--- config.mk ---
export PLATFORM = asap7
export DESIGN_NAME = alu_flat
export DESIGN_NICKNAME = d
export VERILOG_FILES = /design/src/rtl/alu_if.sv /design/src/rtl/alu.sv /design/src/flat_wrapper.sv
export SDC_FILE = /design/constraint.sdc
export NUM_CORES = 1
export LEC_CHECK = 0
export BUFFER_PORTS_ARGS = -buffer_cell BUFx2_ASAP7_75t_R
export CAP_MARGIN = 20
export CORE_ASPECT_RATIO = 1.4
export CORE_MARGIN = 1.5
export CORE_UTILIZATION = 45
export CORNER = TC
export DETAILED_ROUTE_END_ITERATION = 7
export PLACE_DENSITY = 0.73
export SYNTH_ARGS = -nofsm -noshare
export SYNTH_HDL_FRONTEND = slang
export SYNTH_SLANG_ARGS = --single-unit
--- constraint.sdc ---
# times in ps, capacitances in fF
create_clock -name clk -period 1260 [get_ports clk]
set_input_delay 63 -clock clk [delete_from_list [all_inputs] [get_ports clk]]
set_output_delay 63 -clock clk [all_outputs]
set_load 2 [all_outputs]
--- src/rtl/alu_if.sv ---
// Operand/result bundle between the control unit and the ALU.
// The master drives operands, op select and the operate strobe; the slave returns result and zero flag.
interface alu_if #(
  parameter int N = 16
);
  logic [N-1:0] in_a;
  logic [N-1:0] in_b;
  logic [1:0]   op;
  logic         operar;
  logic [N-1:0] out;
  logic         z;

  modport master (output in_a, in_b, op, operar, input out, z);
  modport slave  (input in_a, in_b, op, operar, output out, z);
endinterface

--- src/rtl/alu.sv ---
// N-bit ALU (add, sub, arithmetic shift right by one, AND).
// The result and zero flag are registered, and they update only on operate-strobe edges.
module alu #(
  parameter int N = 16
) (
  input  logic  clk,
  input  logic  rst,
  alu_if.slave  bus
);

  typedef enum logic [1:0] {
    OP_ADD = 2'b00,
    OP_SUB = 2'b01,
    OP_SRA = 2'b10,
    OP_AND = 2'b11
  } op_e;

  logic [N-1:0] res;
  logic [N-1:0] out_d, out_q;
  logic         z_d, z_q;

  always_comb begin
    res = '0;
    case (op_e'(bus.op))
      OP_ADD:  res = bus.in_a + bus.in_b;
      OP_SUB:  res = bus.in_a - bus.in_b;
      OP_SRA:  res = {bus.in_a[N-1], bus.in_a[N-1:1]};
      OP_AND:  res = bus.in_a & bus.in_b;
      default: res = '0;
    endcase
  end

  // z is only ever loaded together with out, so the flag always describes the value on out.
  always_comb begin
    out_d = out_q;
    z_d   = z_q;
    if (bus.operar) begin
      out_d = res;
      z_d   = (res == '0);
    end
  end

  always_ff @(posedge clk or posedge rst) begin
    if (rst) begin
      out_q <= '0;
      z_q   <= 1'b0;
    end else begin
      out_q <= out_d;
      z_q   <= z_d;
    end
  end

  assign bus.out = out_q;
  assign bus.z   = z_q;

endmodule

--- src/flat_wrapper.sv ---
// flat-port wrapper written by rule: the top's interface ports become plain ports
module alu_flat 
#(
  parameter int N = 16
)
  (clk, rst, bus_in_a, bus_in_b, bus_op, bus_operar, bus_out, bus_z);
  alu_if #(.N(N)) bus_i ();
  input  logic clk;
  input  logic rst;
  input wire logic [$bits(bus_i.in_a)-1:0] bus_in_a;
  input wire logic [$bits(bus_i.in_b)-1:0] bus_in_b;
  input wire logic [$bits(bus_i.op)-1:0] bus_op;
  input wire logic [$bits(bus_i.operar)-1:0] bus_operar;
  output wire logic [$bits(bus_i.out)-1:0] bus_out;
  output wire logic [$bits(bus_i.z)-1:0] bus_z;
  assign bus_i.in_a = bus_in_a;
  assign bus_i.in_b = bus_in_b;
  assign bus_i.op = bus_op;
  assign bus_i.operar = bus_operar;
  assign bus_out = bus_i.out;
  assign bus_z = bus_i.z;
  alu #(.N(N)) u_core (.clk(clk), .rst(rst), .bus(bus_i));
endmodule
--- asap7_excerpts/config.mk ---
# Excerpt of asap7/config.mk
# A value set with ?= is a default, which the design's own settings replace.
export DONT_USE_CELLS          = *x1p*_ASAP7* *xp*_ASAP7*
export DONT_USE_CELLS          += SDF* ICG*
export MIN_ROUTING_LAYER       ?= M2
export MIN_CLK_ROUTING_LAYER   ?= M4
export MAX_ROUTING_LAYER       ?= M7
--- asap7_excerpts/tech.lef ---
# Excerpt of asap7/lef/asap7_tech_1x_201209.lef
LAYER M2
  TYPE ROUTING ;
  DIRECTION HORIZONTAL ;
  WIDTH 0.018 ;
  PITCH 0.045 0.036 ;
END M2
LAYER M3
  TYPE ROUTING ;
  DIRECTION VERTICAL ;
  PITCH 0.036 ;
  WIDTH 0.018 ;
END M3
LAYER M4
  TYPE ROUTING ;
  DIRECTION HORIZONTAL ;
  PITCH 0.048 ;
  WIDTH 0.024 ;
END M4
LAYER M5
  TYPE ROUTING ;
  DIRECTION VERTICAL ;
  PITCH 0.048 ;
  WIDTH 0.024 ;
END M5
LAYER M6
  TYPE ROUTING ;
  DIRECTION HORIZONTAL ;
  PITCH 0.064 ;
  WIDTH 0.032 ;
END M6
LAYER M7
  TYPE ROUTING ;
  DIRECTION VERTICAL ;
  PITCH 0.064 ;
  WIDTH 0.032 ;
  TYPE ROUTING ;
  DIRECTION VERTICAL ;
END M7
# Excerpt of asap7/lef/asap7sc7p5t_28_R_1x_220121a.lef
SITE asap7sc7p5t
  CLASS CORE ;
  SIZE 0.054 BY 0.270 ;
END asap7sc7p5t
--- asap7_excerpts/setRC.tcl ---
# Excerpt of asap7/setRC.tcl
# Resistance in kohm and capacitance in fF, per um of wire. Final timing uses extracted values instead.
set_layer_rc -layer M2 -resistance 4.62311E-02 -capacitance 1.84542E-01
set_layer_rc -layer M3 -resistance 3.63251E-02 -capacitance 1.53955E-01
set_layer_rc -layer M4 -resistance 2.03083E-02 -capacitance 1.89434E-01
set_layer_rc -layer M5 -resistance 1.93005E-02 -capacitance 1.71593E-01
set_layer_rc -layer M6 -resistance 1.18619E-02 -capacitance 1.76146E-01
set_layer_rc -layer M7 -resistance 1.25311E-02 -capacitance 1.47030E-01
set_wire_rc -signal -resistance 3.23151E-02 -capacitance 1.73323E-01
set_wire_rc -clock -resistance 5.13971E-02 -capacitance 1.44549E-01
--- asap7_excerpts/cells.lib ---
/* Excerpt of the cell library that the flow read, with its values unchanged. It holds, for a
   selection of cell families, the type with the most total area after synthesis of the first run.
   Some cells of the worst setup path after synthesis of the first run are included. Delay tables
   are given for some arcs of that path. Of an arc's conditions, only those that set its delay on
   the path are kept. All files have the units and conditions of the first. Other cells, attributes
   and tables are omitted. */
/* asap7/lib/NLDM/asap7sc7p5t_AO_RVT_TT_nldm_211120.lib.gz */
library (asap7sc7p5t_AO_RVT_TT_nldm_211120) {
  delay_model : table_lookup;
  capacitive_load_unit (1,ff);
  leakage_power_unit : "1pW";
  time_unit : "1ps";
  voltage_unit : "1V";
  nom_temperature : 25;
  nom_voltage : 0.7;
  operating_conditions (PVT_0P7V_25C) {
    process : 1;
    temperature : 25;
    voltage : 0.7;
  }
  cell (AO21x1_ASAP7_75t_R) {
    area : 0.08748;
    leakage_power () {
      value : 121.333;
    }
    pin (Y) {
      direction : output;
      function : "(A1 * A2) + (B)";
    }
    pin (A1) {
      direction : input;
      capacitance : 0.556025;
      rise_capacitance : 0.556025;
      fall_capacitance : 0.547479;
    }
    pin (A2) {
      direction : input;
      capacitance : 0.57002;
      rise_capacitance : 0.57002;
      fall_capacitance : 0.56961;
    }
    pin (B) {
      direction : input;
      capacitance : 0.570737;
      rise_capacitance : 0.56451;
      fall_capacitance : 0.570737;
    }
  }
}
/* asap7/lib/NLDM/asap7sc7p5t_OA_RVT_TT_nldm_211120.lib.gz */
library (asap7sc7p5t_OA_RVT_TT_nldm_211120) {
  lu_table_template (delay_template_7x7_x1) {
    variable_1 : input_net_transition;
    variable_2 : total_output_net_capacitance;
  }
  cell (OA211x2_ASAP7_75t_R) {
    area : 0.11664;
    pin (Y) {
      direction : output;
      function : "(A1 * B * C) + (A2 * B * C)";
      timing () {
        related_pin : "A1";
        timing_sense : positive_unate;
        timing_type : combinational;
        cell_rise (delay_template_7x7_x1) {
          index_1 ("5, 10, 20, 40, 80, 160, 320");
          index_2 ("1.44, 2.88, 5.76, 11.52, 23.04, 46.08, 92.16");
          values ( \
            "26.0492, 30.1948, 37.1163, 49.3414, 72.4842, 118.121, 209.116", \
            "27.4444, 31.5952, 38.5085, 50.7298, 73.8825, 119.529, 210.524", \
            "30.5091, 34.6449, 41.5378, 53.7815, 76.9395, 122.585, 213.587", \
            "36.2462, 40.3988, 47.3054, 59.5607, 82.7075, 128.369, 219.378", \
            "44.6327, 48.8613, 55.8159, 68.2865, 91.5128, 137.177, 228.186", \
            "55.7245, 60.074, 67.189, 79.3784, 102.921, 148.786, 239.724", \
            "69.3454, 74.2282, 81.7586, 94.1657, 117.352, 162.999, 254.447" \
          );
        }
      }
    }
    pin (A1) {
      direction : input;
      capacitance : 0.488092;
      rise_capacitance : 0.483123;
      fall_capacitance : 0.488092;
    }
    pin (A2) {
      direction : input;
      capacitance : 0.516908;
      rise_capacitance : 0.516651;
      fall_capacitance : 0.516908;
    }
    pin (B) {
      direction : input;
      capacitance : 0.393812;
      rise_capacitance : 0.393812;
      fall_capacitance : 0.387549;
    }
    pin (C) {
      direction : input;
      capacitance : 0.404454;
      rise_capacitance : 0.404454;
      fall_capacitance : 0.395856;
    }
  }
}
/* asap7/lib/NLDM/asap7sc7p5t_SEQ_RVT_TT_nldm_220123.lib */
library (asap7sc7p5t_SEQ_RVT_TT_nldm_220123) {
  cell (DFFASRHQNx1_ASAP7_75t_R) {
    area : 0.37908;
    leakage_power () {
      value : 288.555;
    }
    pin (QN) {
      direction : output;
      function : "IQN";
    }
    pin (CLK) {
      direction : input;
      capacitance : 0.462899;
      rise_capacitance : 0.462899;
      fall_capacitance : 0.461096;
    }
    pin (D) {
      direction : input;
      capacitance : 0.561679;
      rise_capacitance : 0.561679;
      fall_capacitance : 0.558755;
    }
    pin (RESETN) {
      direction : input;
      capacitance : 0.73979;
      rise_capacitance : 0.73979;
      fall_capacitance : 0.737324;
    }
    pin (SETN) {
      direction : input;
      capacitance : 1.07945;
      rise_capacitance : 1.07724;
      fall_capacitance : 1.07945;
    }
    ff (IQN,IQNN) {
      clear : "!SETN";
      clocked_on : "CLK";
      next_state : "!D";
      preset : "!RESETN";
    }
  }
}
/* asap7/lib/NLDM/asap7sc7p5t_SIMPLE_RVT_TT_nldm_211120.lib.gz */
library (asap7sc7p5t_SIMPLE_RVT_TT_nldm_211120) {
  lu_table_template (delay_template_7x7_x1) {
    variable_1 : input_net_transition;
    variable_2 : total_output_net_capacitance;
  }
  cell (AND3x1_ASAP7_75t_R) {
    area : 0.08748;
    leakage_power () {
      value : 100.76;
    }
    pin (Y) {
      direction : output;
      function : "(A * B * C)";
    }
    pin (A) {
      direction : input;
      capacitance : 0.589755;
      rise_capacitance : 0.589102;
      fall_capacitance : 0.589755;
    }
    pin (B) {
      direction : input;
      capacitance : 0.553015;
      rise_capacitance : 0.553015;
      fall_capacitance : 0.541101;
    }
    pin (C) {
      direction : input;
      capacitance : 0.55229;
      rise_capacitance : 0.55229;
      fall_capacitance : 0.539277;
    }
  }
  cell (FAx1_ASAP7_75t_R) {
    area : 0.20412;
    pin (CON) {
      direction : output;
      function : "(!A * !B) + (!A * !CI) + (!B * !CI)";
      timing () {
        related_pin : "CI";
        timing_sense : negative_unate;
        timing_type : combinational;
        when : "(!A * B)";
        cell_rise (delay_template_7x7_x1) {
          index_1 ("5, 10, 20, 40, 80, 160, 320");
          index_2 ("0.72, 1.44, 2.88, 5.76, 11.52, 23.04, 46.08");
          values ( \
            "18.5292, 24.3588, 35.7799, 58.4032, 103.493, 193.529, 373.62", \
            "20.0723, 25.8776, 37.3081, 60.1437, 105.255, 195.299, 375.353", \
            "23.0903, 28.9828, 40.3977, 63.193, 108.287, 198.24, 378.392", \
            "29.4827, 35.5839, 47.0042, 69.6555, 114.823, 204.723, 384.704", \
            "38.4409, 46.6601, 60.2238, 83.0802, 127.573, 217.715, 398.184", \
            "50.8361, 61.5532, 79.7082, 108.747, 155.583, 244.996, 424.536", \
            "67.4513, 81.5754, 105.874, 144.815, 205.82, 300.854, 479.231" \
          );
        }
      }
    }
    pin (SN) {
      direction : output;
      function : "(A * B * !CI) + (A * !B * CI) + (!A * B * CI) + (!A * !B * !CI)";
    }
    pin (A) {
      direction : input;
      capacitance : 1.82696;
      rise_capacitance : 1.82329;
      fall_capacitance : 1.82696;
    }
    pin (B) {
      direction : input;
      capacitance : 1.99671;
      rise_capacitance : 1.99586;
      fall_capacitance : 1.99671;
    }
    pin (CI) {
      direction : input;
      capacitance : 1.49446;
      rise_capacitance : 1.4923;
      fall_capacitance : 1.49446;
    }
  }
  cell (OR3x1_ASAP7_75t_R) {
    area : 0.08748;
    leakage_power () {
      value : 98.7865;
    }
    pin (Y) {
      direction : output;
      function : "(A) + (B) + (C)";
    }
    pin (A) {
      direction : input;
      capacitance : 0.591509;
      rise_capacitance : 0.591509;
      fall_capacitance : 0.589412;
    }
    pin (B) {
      direction : input;
      capacitance : 0.553062;
      rise_capacitance : 0.541743;
      fall_capacitance : 0.553062;
    }
    pin (C) {
      direction : input;
      capacitance : 0.553348;
      rise_capacitance : 0.540973;
      fall_capacitance : 0.553348;
    }
  }
  cell (XNOR2x2_ASAP7_75t_R) {
    area : 0.16038;
    leakage_power () {
      value : 236.537;
    }
    pin (Y) {
      direction : output;
      function : "(A * B) + (!A * !B)";
    }
    pin (A) {
      direction : input;
      capacitance : 0.972655;
      rise_capacitance : 0.968393;
      fall_capacitance : 0.972655;
    }
    pin (B) {
      direction : input;
      capacitance : 0.940348;
      rise_capacitance : 0.940348;
      fall_capacitance : 0.83577;
    }
  }
}
# [The excerpt's cells in the synthesized netlist of the first run]
[synth_cells_by_type] cell="DFFASRHQNx1" count=17 area_um2=6.444
[synth_cells_by_type] cell="XNOR2x2" count=25 area_um2=4.010
[synth_cells_by_type] cell="AO21x1" count=36 area_um2=3.149
[synth_cells_by_type] cell="AND3x1" count=34 area_um2=2.974
[synth_cells_by_type] cell="OR3x1" count=26 area_um2=2.274
[synth_cells_by_type] cell="OA211x2" count=11 area_um2=1.283
[synth_cells_by_type] cell="FAx1" count=2 area_um2=0.408
[synth_cells_by_type] cell="types not in the excerpt (36)" count=291 area_um2=29.685
[synth_cells_by_type] cell="all cells" count=442 area_um2=50.228

# [Cell delays on the worst setup path before layout of the first run]
# OpenSTA, ideal clock, no wires.
[synth_path_start] kind="input to register" port_arrival_ps=63.0
[synth_path_arcs] cell="INVx1" arc="A to Y" edges="fall to rise" input_slew_ps=0.0 load_fF=4.69 arc_delay_ps=21.0 out_arrival_ps=84.0
[synth_path_arcs] cell="BUFx2" arc="A to Y" edges="rise to rise" input_slew_ps=43.1 load_fF=6.21 arc_delay_ps=38.6 out_arrival_ps=122.6
[synth_path_arcs] cell="BUFx2" arc="A to Y" edges="rise to rise" input_slew_ps=31.4 load_fF=5.80 arc_delay_ps=34.8 out_arrival_ps=157.4
[synth_path_arcs] cell="BUFx2" arc="A to Y" edges="rise to rise" input_slew_ps=29.4 load_fF=7.26 arc_delay_ps=37.2 out_arrival_ps=194.6
[synth_path_arcs] cell="AO21x1" arc="A1 to Y" edges="rise to rise" input_slew_ps=35.6 load_fF=0.94 arc_delay_ps=23.5 out_arrival_ps=218.1
[synth_path_arcs] cell="XNOR2x2" arc="B to Y" edges="rise to fall" input_slew_ps=13.4 load_fF=2.00 arc_delay_ps=37.9 out_arrival_ps=256.0
[synth_path_arcs] cell="FAx1" arc="B to CON" edges="fall to rise" input_slew_ps=13.9 load_fF=0.62 arc_delay_ps=22.4 out_arrival_ps=278.4
[synth_path_arcs] cell="INVx1" arc="A to Y" edges="rise to fall" input_slew_ps=33.9 load_fF=2.62 arc_delay_ps=21.6 out_arrival_ps=300.0
[synth_path_arcs] cell="FAx1" arc="CI to CON" edges="fall to rise" input_slew_ps=24.8 load_fF=1.90 arc_delay_ps=34.3 out_arrival_ps=334.3
[synth_path_arcs] cell="AO32x1" arc="B1 to Y" edges="rise to rise" input_slew_ps=54.0 load_fF=0.98 arc_delay_ps=37.2 out_arrival_ps=371.5
[synth_path_arcs] cell="AOI22x1" arc="B1 to Y" edges="rise to fall" input_slew_ps=17.3 load_fF=1.96 arc_delay_ps=15.8 out_arrival_ps=387.2
[synth_path_arcs] cell="OA221x2" arc="B2 to Y" edges="fall to fall" input_slew_ps=21.9 load_fF=1.95 arc_delay_ps=38.2 out_arrival_ps=425.4
[synth_path_arcs] cell="OR4x1" arc="C to Y" edges="fall to fall" input_slew_ps=15.5 load_fF=2.57 arc_delay_ps=47.4 out_arrival_ps=472.8
[synth_path_arcs] cell="NAND2x1" arc="B to Y" edges="fall to rise" input_slew_ps=26.7 load_fF=2.34 arc_delay_ps=22.7 out_arrival_ps=495.5
[synth_path_arcs] cell="AO211x2" arc="A1 to Y" edges="rise to rise" input_slew_ps=28.9 load_fF=1.02 arc_delay_ps=33.3 out_arrival_ps=528.8
[synth_path_arcs] cell="OA211x2" arc="A1 to Y" edges="rise to rise" input_slew_ps=11.6 load_fF=0.42 arc_delay_ps=25.0 out_arrival_ps=553.8
[synth_path_arcs] cell="AO32x1" arc="A2 to Y" edges="rise to rise" input_slew_ps=10.1 load_fF=0.56 arc_delay_ps=23.0 out_arrival_ps=576.8
[synth_path_end] arrival_ps=576.8 t_required_ps=1238.0 slack_ps=661.2

==> results.json, run 1 <==
{
  "tritoncts_clock_tree": "done",
  "totalWireLength_microns": 1030,
  "timing.critical_path.max_delay_family": "compound AO/OA/AOI/OAI gates",
  "grt_max_degree": 39,
  "dr_pass1_iterations": 4,
  "grt.overflow.total": 0,
  "die_x_microns": 11.9,
  "worst_hold_class": "in -> async",
  "clock_root_buffer_master": "BUFx4_ASAP7_75t_R",
  "max-vdd-ir-drop_uv": 442,
  "switching_share_pct": 42.0,
  "syn_area_per_cell_sq_um": 0.114,
  "relSlewSlack_pct": 32.1,
  "comb_power_share_pct": 67.1,
  "cts_buffer_depth": 2,
  "critPathKind": "in -> reg",
  "final.setup_skew_ps": 0,
  "synth.yosys.seq_area_share_pct": 12.8,
  "power_leakage_nw": 37.3,
  "drive_above_1_share_pct": 36.2,
  "final_weighted_congestion_of_routability_driven_global_placement": 0.579,
  "globalRouteTotalUtil_pct": 6.83,
  "grt_setup_unrepaired": "no",
  "syn_inst": 442,
  "gr-max-usage-layer": "M2",
  "floorplan.io_pins": 54,
  "synth-seq-cells": 17,
  "post_drt_wl_per_cell_microns": 1.79,
  "endpoint_kind": "register",
  "detail_route.drc_violations": 0,
  "drt_iter0_markers": 70,
  "maxCapViolations": 0,
  "detailroute.via_count": 4090,
  "critical-path-max-stage-delay_ps": 59,
  "crit_slowest_cell": "BUFx2_ASAP7_75t_R",
  "worstMarginPinSlew_ps": 217,
  "critical_path.max_fanout": 38,
  "htree_levels": 1,
  "cts_repair_resize_count": 0,
  "worst_path_required_ps": 1292,
  "fin_total_pwr_mw": 0.0832,
  "floorplan.core_area_sq_um": 108,
  "timing.setup.tns_ps": 0,
  "yosysTopAreaCellShare_pct": 12.8,
  "crit_buf_inv": 3,
  "mappedNetlistArea_sq_um": 50.2,
  "upper_clock_frequency_limit_mhz": 1770,
  "critical_path.cell_chain": "BUFx2 -> INVx1 -> BUFx3 -> AO21x1 -> XNOR2x2 -> FAx1 -> AO32x1 -> AOI22x1 -> OA221x2 -> OR4x1 -> NAND2x1 -> AO211x2 -> OA211x2 -> AO32x1",
  "cts_num_sinks": 17,
  "synthDistinctLibCells": 43,
  "dr_wl_m4_microns": 82,
  "first_global_vias": 3890,
  "final_slew_viol_count": 0,
  "global_route.usage.m2_pct": 14.9,
  "avgViaCountPerCell": 7.14,
  "clk_pin_slew_ps": 19,
  "yosysWarningCount": 1,
  "fill_cells": 646,
  "pwr-share-clk_pct": 11.6,
  "post-route-util_pct": 51.0,
  "buffer_ports.inserted": 53,
  "finalHoldViolations": 0,
  "cell_occurring_most_often_along_the_worst_timing_path": "AO32x1_ASAP7_75t_R",
  "cts-buffers-inserted": 3,
  "row_count": 45,
  "report.final.setup_viol": 0,
  "setup.worst_path.start_class": "input pin",
  "p_seq_share_pct": 21.3,
  "synthDominantAreaCellType": "DFFASRHQNx1_ASAP7_75t_R",
  "num_antenna_cells": 0,
  "number_of_nets_still_failing_antenna_checks_after_routing": 0,
  "power_density_nw_per_um2": 1510,
  "synthFlopType": "DFFASRHQNx1_ASAP7_75t_R",
  "cts_setup_buffers": 0,
  "asyncSetResetFlopFracSynth_pct": 100,
  "fin_crit_sh_pct": 44.9,
  "floorplan.initialDensity_pct": 46.4,
  "m2_wire_length_microns": 361,
  "grtUsagem3_pct": 14.3,
  "run_status": "complete, no violations",
  "nets": 523,
  "globalRoutem4Util_pct": 1.24,
  "finalCriticalPeriod_ps": 565,
  "net_switching_power_mw": 0.0350,
  "clk-insertion-delay-late_ps": 50,
  "postCtsHoldBufs": 0,
  "hpwl_microns": 854,
  "grt_pass1_wl_microns": 1740,
  "intPower_mw": 0.0482,
  "synth.area.top_cells": "DFFASRHQNx1_ASAP7_75t_R (13%), XNOR2x2_ASAP7_75t_R (8.0%), AO21x1_ASAP7_75t_R (6.3%)",
  "flow.area_growth_from_synthesis_pct": 9.96,
  "die_area_sq_um": 185,
  "dr_wl_m3_microns": 528,
  "cp_data_arrival_time_ps": 597,
  "fp.dieH_microns": 15.5
}
-- state kept, by name, indices dropped and copies added (netlist names) --
name            flops
u_core.bus.out     16
u_core.bus.z        1
-- Yosys cell counts (all sizes together), types with 3 or more instances --
cell type,number
AND2,24
AND3,34
AND4,15
AND5,5
AO21,36
AO211,7
AO221,6
AO32,4
AOI21,9
AOI211,5
AOI221,3
BUF,33
DFFASRHQN,17
INV,47
MAJ,3
NAND2,20
NOR2,23
NOR3,7
OA21,20
OA211,11
OA22,5
OA31,4
OAI21,11
OR2,7
OR3,26
OR4,11
OR5,4
XNOR2,26
XOR2,5
-- placed cells by master, fill, tap and decap left out, drive strengths merged, types with 6 or more instances in the layout --
master     synthesis  layout
AO211              7       7
OR3               26      26
XNOR2             26      26
OR2                7       7
AO21              36      36
BUF               33      58
NOR3               7       7
AOI21              9       9
AND3              34      34
DFFASRHQN         17      17
OR4               11      11
OA21              20      20
AND4              15      15
AND2              24      24
AO221              6       6
NOR2              23      23
OA211             11      11
NAND2             20      20
TIEHI              1      17
OAI21             11      11
INV               47      47
-- power by group through the flow --
stage          combinational (mW)  clock, mW  sequential (mW)
3_5_place_dp               0.0560          0           0.0181
5_1_grt                    0.0587     0.0103           0.0179
3_3_place_gp               0.0553          0           0.0180
6_report                   0.0559    0.00966           0.0177
2_1_floorplan              0.0473          0           0.0179
4_1_cts                    0.0560    0.00980           0.0177
-- kinds of logic after synthesis --
| family | Yosys count | synth area share [%] |
|---|---|---|
| flops | 17 | 12.8 |
| buf+inv | 80 | 9.38 |
| fa+ha+maj | 5 | 1.60 |
| compound gates | 131 | 32.9 |
| simple gates | 177 | 33.3 |
| xor+xnor | 31 | 9.93 |
| other cells | 1 | 0.0871 |
-- cell type report --
| type | instances | area, sq um | area share [%] |
|---|---|---|---|
| repair buffers | 54 | 3.95 | 7.15 |
| tie cells | 17 | 0.744 | 1.35 |
| clock buffers | 4 | 0.379 | 0.686 |
| inverters | 47 | 2.06 | 3.72 |
| multi-input cells | 344 | 39.0 | 70.7 |
| flip-flops and latches | 17 | 6.44 | 11.7 |
| well taps | 90 | 2.62 | 4.75 |
-- stage by stage --
stage	instances	worst slack, ps	hold slack (ps)	area [sq um]
2_1_floorplan	458	661	55.1	50.9
3_3_place_gp	569	661	57.2	54.9
3_5_place_dp	569	647	57.4	54.9
4_1_cts	573	705	41.9	55.2
5_1_grt	573	687	45.7	55.2
6_report	573	695	40.6	55.2
-- layer usage --
layer	up-vias	part of all wire, %
M5	0	5.3
M3	213	51
M2	2173	35
M4	46	8.0
M7	-	0
M1	1658	-
M6	0	0
-- final timing paths --
kind                                                  end                      startpoint  slack (ps)  depth (start not counted)
setup / recovery                 u_core.bus.z$_DFFE_PP0P_                       bus_op[1]         695                         14
hold / removal              u_core.bus.out[0]$_DFFE_PP0P_                             rst          41                          2
setup reg to reg            u_core.bus.out[3]$_DFFE_PP0P_   u_core.bus.out[3]$_DFFE_PP0P_        1140                          2
hold reg to reg            u_core.bus.out[14]$_DFFE_PP0P_  u_core.bus.out[14]$_DFFE_PP0P_          56                          1
max in group asynchronous  u_core.bus.out[12]$_DFFE_PP0P_                             rst        1192                          2
min in group clk           u_core.bus.out[14]$_DFFE_PP0P_  u_core.bus.out[14]$_DFFE_PP0P_          56                          1
-- worst register-to-register path, stage delays in order (launching register included) --
cell and delay, ps:
DFFASRHQNx1_ASAP7_75t_R 65, NAND2x1_ASAP7_75t_R 15, OA21x2_ASAP7_75t_R 25
Note: power is estimated with default switching activity, not from simulation.
==> run 2, diff against run 1 <==
--- a/config.mk
+++ b/config.mk
@@ -5,6 +5,7 @@
 export SDC_FILE = /design/constraint.sdc
 export NUM_CORES = 1
 export LEC_CHECK = 0
+export ABC_AREA = 1
 export BUFFER_PORTS_ARGS = -buffer_cell BUFx2_ASAP7_75t_R
 export CAP_MARGIN = 20
 export CORE_ASPECT_RATIO = 1.4
==> constraint.sdc (replaced) <==
# times in ps, capacitances in fF
create_clock -name clk -period 580 [get_ports clk]
set_input_delay 29 -clock clk [delete_from_list [all_inputs] [get_ports clk]]
set_output_delay 29 -clock clk [all_outputs]
set_load 2 [all_outputs]
==> results.json, run 2 <==
{
  "nets": 538,
  "syn_inst": 434,
  "max-vdd-ir-drop_uv": 1680,
  "relSlewSlack_pct": 55.3,
  "cp_data_arrival_time_ps": 466,
  "clk-insertion-delay-late_ps": 51,
  "floorplan.initialDensity_pct": 46.6,
  "dr_pass1_iterations": 4,
  "drive_above_1_share_pct": 21.7,
  "synthFlopType": "DFFASRHQNx1_ASAP7_75t_R",
  "fill_cells": 605,
  "endpoint_kind": "register",
  "post_drt_wl_per_cell_microns": 1.68,
  "worstMarginPinSlew_ps": 143,
  "post-synth-top-count-cell": "INVx1_ASAP7_75t_R",
  "r2r_setup_slack_ps": 454,
  "fin_area_sq_um": 52.6,
  "synth.yosys.seq_area_share_pct": 14.0,
  "yosysTopAreaCellShare_pct": 14.0,
  "fp.dieH_microns": 15.0,
  "finalHoldViolations": 0,
  "cts_repair_resize_count": 0,
  "maxCapViolations": 0,
  "m2_wire_length_microns": 317,
  "ys_top_cells_by_count": "INVx1_ASAP7_75t_R (84), NAND2x1_ASAP7_75t_R (58), AOI21x1_ASAP7_75t_R (50)",
  "htree_levels": 1,
  "tritoncts_clock_tree": "done",
  "power_leakage_nw": 33.5,
  "timing.setup.tns_ps": 0,
  "post-route-util_pct": 53.1,
  "crit_slowest_cell": "FAx1_ASAP7_75t_R",
  "dr_wl_m4_microns": 45,
  "number_of_nets_still_failing_antenna_checks_after_routing": 0,
  "mappedNetlistArea_sq_um": 46.1,
  "fin_crit_sh_pct": 74.7,
  "multi_input_combinational_cell_area_sq_um": 34.7,
  "cell_occurring_most_often_along_the_worst_timing_path": "NAND2x1_ASAP7_75t_R",
  "largest_register_ffs": 16,
  "drt_iter0_markers": 64,
  "detailed_place.area_sq_um": 52.3,
  "cts_buffer_depth": 2,
  "num_antenna_cells": 0,
  "detail_route.drc_violations": 0,
  "hpwl_microns": 875,
  "cts_num_sinks": 17,
  "upper_clock_frequency_limit_mhz": 2310,
  "die_x_microns": 11.6,
  "buffer_ports.inserted": 53,
  "row_count": 43,
  "first_global_vias": 3704,
  "crit_path_start": "bus_op[1]",
  "rr_endpoint": "u_core.bus.out[15]$_DFFE_PP0P_",
  "worst_hold_class": "in -> async",
  "clock_root_buffer_master": "BUFx4_ASAP7_75t_R",
  "grt_setup_unrepaired": "no",
  "mostFrequentLayoutCell": "INVx1_ASAP7_75t_R",
  "run_status": "complete, no violations",
  "finalHoldWorstSlack_ps": 7.89,
  "critical_path.cell_chain": "BUFx2 -> INVx5 -> NAND2x2 -> NAND2x1 -> XNOR2x2 -> FAx1 -> INVx1 -> FAx1 -> NAND3x1 -> OAI21x1 -> NAND2x1 -> NAND2x1 -> NAND2x1 -> OAI21x1 -> AND2x2 -> OAI21x1 -> NOR2x1 -> NAND2x1 -> OAI21x1",
  "final_weighted_congestion_of_routability_driven_global_placement": 0.548,
  "grt_pass1_wl_microns": 1640,
  "final_slew_viol_count": 0,
  "r2r_cells": 3,
  "regArea_sq_um": 6.44,
  "worst_path_required_ps": 612,
  "postCtsHoldBufs": 0,
  "floorplan.io_pins": 54,
  "cts-buffers-inserted": 3,
  "synth-seq-cells": 17,
  "critPathKind": "in -> reg",
  "globalRouteTotalUtil_pct": 6.93,
  "asyncSetResetFlopFracSynth_pct": 100,
  "flow.area_growth_from_synthesis_pct": 14.1,
  "power_density_nw_per_um2": 3230,
  "die_area_sq_um": 173,
  "synth.area.top_cells": "DFFASRHQNx1_ASAP7_75t_R (14%), AOI21x1_ASAP7_75t_R (13%), OAI21x1_ASAP7_75t_R (12%)",
  "fin_total_pwr_mw": 0.170,
  "setup.worst_path.start_class": "input pin",
  "critical-path-max-stage-delay_ps": 45,
  "detailroute.via_count": 3668,
  "report.final.setup_viol": 0,
  "synthDominantAreaCellType": "DFFASRHQNx1_ASAP7_75t_R",
  "syn_area_per_cell_sq_um": 0.106,
  "grt.overflow.total": 0,
  "critical_path.max_fanout": 14,
  "floorplan.core_area_sq_um": 99.1,
  "cts_setup_buffers": 0,
  "final.setup_skew_ps": 0,
  "clk_pin_slew_ps": 20,
  "yosysWarningCount": 1,
  "dr_wl_m3_microns": 589,
  "finalCriticalPeriod_ps": 434,
  "totalWireLength_microns": 984,
  "grt_max_degree": 25,
  "critical_path.reg2reg.startpoint": "u_core.bus.out[15]$_DFFE_PP0P_",
  "most-common-layout-cells": "INVx1_ASAP7_75t_R (84), NAND2x1_ASAP7_75t_R (58), BUFx2_ASAP7_75t_R (54), AOI21x1_ASAP7_75t_R (50), NOR2x1_ASAP7_75t_R (48)",
  "avgViaCountPerCell": 6.28,
  "synthDistinctLibCells": 34
}
==> run 2: cell count changes in the layout (fill, tap and decap cells not counted), sizes merged, moves of 27 or more <==
cell,delta
NAND2,+45
AOI21,+41
INV,+40
OAI21,+35
NOR2,+31
AND3,-27
==> run 2: metal layers <==
metal | global-route usage, % | share of wire, % | vias up
M1 | - | - | 1515
M2 | 12.7 | 32 | 1961
M3 | 17.7 | 60 | 156
M4 | 0.754 | 4.6 | 36
M5 | 1.56 | 3.3 | 0
M6 | 0 | 0 | 0
M7 | 0 | 0 | -
==> run 2: stage by stage <==
| step | setup slack (ps) | std cells |
|---|---|---|
| CTS | 149 | 584 |
| floorplan | 129 | 450 |
| global placement | 99.8 | 580 |
| global route | 125 | 584 |
| finish | 146 | 584 |
| detailed placement | 92.8 | 580 |
==> run 2: power by group <==
group	switching [mW]	internal (mW)
clock network	0.0108	0.0111
logic	0.0706	0.0412
registers	0.00272	0.0337
total	0.0840	0.0859
==> run 2: critical path: cells and delay by family <==
kind | cells | cell delay (ps)
and+or+nand+nor | 9 | 164
buffers and inverters | 3 | 95
adders and majority gates | 2 | 67
AOI/OAI and AO/OA | 4 | 64
xor gates and xnor gates | 1 | 40
==> run 2: layout make-up <==
type	count	area share (%)
Inverter	87	7.42
Timing Repair Buffer	54	7.51
Tie cell	17	1.41
Tap cell	86	4.76
Clock buffer	4	0.720
Sequential cell	17	12.2
Multi-Input combinational cell	319	65.9
==> run 2: worst max-delay path by stage <==
stage / end / slack [ps]
floorplan: u_core.bus.z$_DFFE_PP0P_ / 129
global placement: u_core.bus.z$_DFFE_PP0P_ / 100
detailed placement: u_core.bus.z$_DFFE_PP0P_ / 93
CTS: u_core.bus.z$_DFFE_PP0P_ / 149
global route: u_core.bus.z$_DFFE_PP0P_ / 125
finish: u_core.bus.z$_DFFE_PP0P_ / 146
==> run 2: cell families after synthesis <==
family / after synthesis / share of synthesized area [%]
xor+xnor: 9 / 3.13
buf+inv: 97 / 10.7
compound gates: 145 / 35.9
simple gates: 162 / 35.1
fa+ha+maj: 3 / 1.17
flops: 17 / 14.0
other cells: 1 / 0.0948
==> run 3, diff against run 2 <==
==> constraint.sdc (replaced) <==
# times in ps, capacitances in fF
create_clock -name clk -period 441 [get_ports clk]
set_input_delay 22.05 -clock clk [delete_from_list [all_inputs] [get_ports clk]]
set_output_delay 22.05 -clock clk [all_outputs]
set_load 2 [all_outputs]
==> results.json, run 3 (synthesis results as in run 2) <==
{
  "die_x_microns": 11.6,
  "run_status": "complete, no violations",
  "setup.worst_path.start_class": "input pin",
  "worst_path_required_ps": 475,
  "final_weighted_congestion_of_routability_driven_global_placement": 0.514,
  "grt.overflow.total": 0,
  "r2r_cells": 3,
  "final_slew_viol_count": 0,
  "critPathKind": "in -> reg",
  "cts_repair_resize_count": 0,
  "largest_register_ffs": 16,
  "worst_hold_class": "in -> async",
  "number_of_gates_on_the_worst_path_with_buffers_counted": 18,
  "floorplan.initialDensity_pct": 46.6,
  "cts_buffer_depth": 2,
  "number_of_nets_still_failing_antenna_checks_after_routing": 0,
  "r2r_setup_slack_ps": 322,
  "drive_above_1_share_pct": 22.9,
  "crit_buf_inv": 3,
  "floorplan.core_area_sq_um": 99.1,
  "flow.area_growth_from_synthesis_pct": 16.1,
  "critical-path-max-stage-delay_ps": 42,
  "grt_setup_unrepaired": "no",
  "maxCapViolations": 0,
  "drt_iter0_markers": 52,
  "clk_pin_slew_ps": 21,
  "finalCriticalPeriod_ps": 372,
  "finalHoldWorstSlack_ps": 0.974,
  "report.final.setup_viol": 0,
  "totalWireLength_microns": 970,
  "fp.dieH_microns": 15.0,
  "critical_path.cell_chain": "BUFx2 -> INVx1 -> NOR2x1 -> NOR2x1 -> NAND2x1 -> NAND2x1 -> FAx1 -> INVx1 -> AOI21x1 -> AOI21x1 -> OAI21x1 -> AND2x2 -> OAI21x1 -> AOI21x1 -> NAND2x1 -> NOR2x1 -> NAND2x1 -> OAI21x1",
  "critical_path.max_fanout": 7,
  "upper_clock_frequency_limit_mhz": 2690,
  "detailroute.via_count": 3681,
  "timing.setup.tns_ps": 0,
  "cts_setup_buffers": 0,
  "grt_max_degree": 24,
  "crit_slowest_cell": "FAx1_ASAP7_75t_R",
  "floorplan.io_pins": 54,
  "hpwl_microns": 875,
  "avgViaCountPerCell": 6.22,
  "relSlewSlack_pct": 55.5,
  "cts_num_sinks": 17,
  "power_density_nw_per_um2": 4350,
  "max-vdd-ir-drop_uv": 2190,
  "mostFrequentLayoutCell": "INVx1_ASAP7_75t_R",
  "endpoint_kind": "register",
  "final.setup_skew_ps": 0,
  "die_area_sq_um": 173,
  "globalRouteTotalUtil_pct": 6.92,
  "buffer_ports.inserted": 53,
  "power_leakage_nw": 34.8,
  "worstMarginPinSlew_ps": 142,
  "cts-buffers-inserted": 3,
  "htree_levels": 1,
  "nets": 546,
  "cell_occurring_most_often_along_the_worst_timing_path": "NAND2x1_ASAP7_75t_R",
  "finalHoldViolations": 0,
  "grt_pass1_wl_microns": 1620,
  "post_drt_wl_per_cell_microns": 1.64,
  "dr_pass1_iterations": 3,
  "cp_data_arrival_time_ps": 405,
  "clk-insertion-delay-late_ps": 51,
  "detail_route.drc_violations": 0,
  "first_global_vias": 3671,
  "timing.critical_path.max_delay_family": "simple AND/OR/NAND/NOR gates",
  "num_antenna_cells": 0,
  "postCtsHoldBufs": 0,
  "clock_root_buffer_master": "BUFx4_ASAP7_75t_R",
  "fin_crit_sh_pct": 84.3,
  "tritoncts_clock_tree": "done",
  "row_count": 43,
  "most-common-layout-cells": "INVx1_ASAP7_75t_R (84), NAND2x1_ASAP7_75t_R (58), BUFx2_ASAP7_75t_R (53), AOI21x1_ASAP7_75t_R (50), NOR2x1_ASAP7_75t_R (48)"
}
[run 3: changes by cell type in the layout (fill, tap and decap cells not counted)]
cell                change
BUFx3_ASAP7_75t_R       +7
BUFx10_ASAP7_75t_R      +1
BUFx2_ASAP7_75t_R       -1
BUFx6f_ASAP7_75t_R      +1
[run 3: area by class of cell]
class / count / area, sq um
Multi-Input combinational cell: 319 / 34.7
Timing Repair Buffer: 62 / 4.71
Sequential cell: 17 / 6.44
Tap cell: 86 / 2.51
Tie cell: 17 / 0.744
Fill cell: 574 / 45.5
Clock buffer: 4 / 0.510
Inverter: 87 / 3.91
[run 3: stage by stage]
step | utilization, % | area, sq um | setup slack [ps] | total power [mW] | std cells
CTS | 54.0 | 53.5 | 64.9 | 0.234 | 592
global route | 54.0 | 53.5 | 42.2 | 0.243 | 592
finish | 54.0 | 53.5 | 69.2 | 0.233 | 592
global placement | 53.5 | 53.0 | 16.0 | 0.196 | 588
detailed placement | 53.5 | 53.0 | 7.05 | 0.198 | 588
floorplan | - | 46.9 | 3.74 | 0.169 | 450
[run 3: metal layers]
layer | up-vias | wire, microns | global-route usage (%)
M5 | 0 | 42 | 2.18
M6 | 0 | 0 | 0
M3 | 128 | 569 | 17.2
M4 | 40 | 44 | 0.731
M1 | 1531 | - | -
M2 | 1982 | 313 | 12.7
M7 | - | 0 | 0
[run 3: path summary, 6_finish.rpt]
kind                                                      from                              to
worst min-delay path                                       rst  u_core.bus.out[10]$_DFFE_PP0P_
worst max-delay path                                 bus_op[0]        u_core.bus.z$_DFFE_PP0P_
max in group asynchronous                                  rst   u_core.bus.out[8]$_DFFE_PP0P_
worst min register to register  u_core.bus.out[14]$_DFFE_PP0P_  u_core.bus.out[14]$_DFFE_PP0P_
min in group clk                                  bus_in_a[15]  u_core.bus.out[14]$_DFFE_PP0P_
worst max register to register  u_core.bus.out[15]$_DFFE_PP0P_  u_core.bus.out[15]$_DFFE_PP0P_
[run 3: power by group]
part / leakage, nW / switching (mW) / internal [mW]
combinational: 31.2 / 0.0926 / 0.0556
sequential: 2.88 / 0.00368 / 0.0443
clock: 0.665 / 0.0149 / 0.0218
[run 3: worst reg2reg max path, delay by kind of cell, from the launching register on]
family / cells / stage delay [ps]
and+or+nand+nor: 1 / 14
DFF: 1 / 57
buffers and inverters: 1 / 17
AOI/OAI and AO/OA: 1 / 16
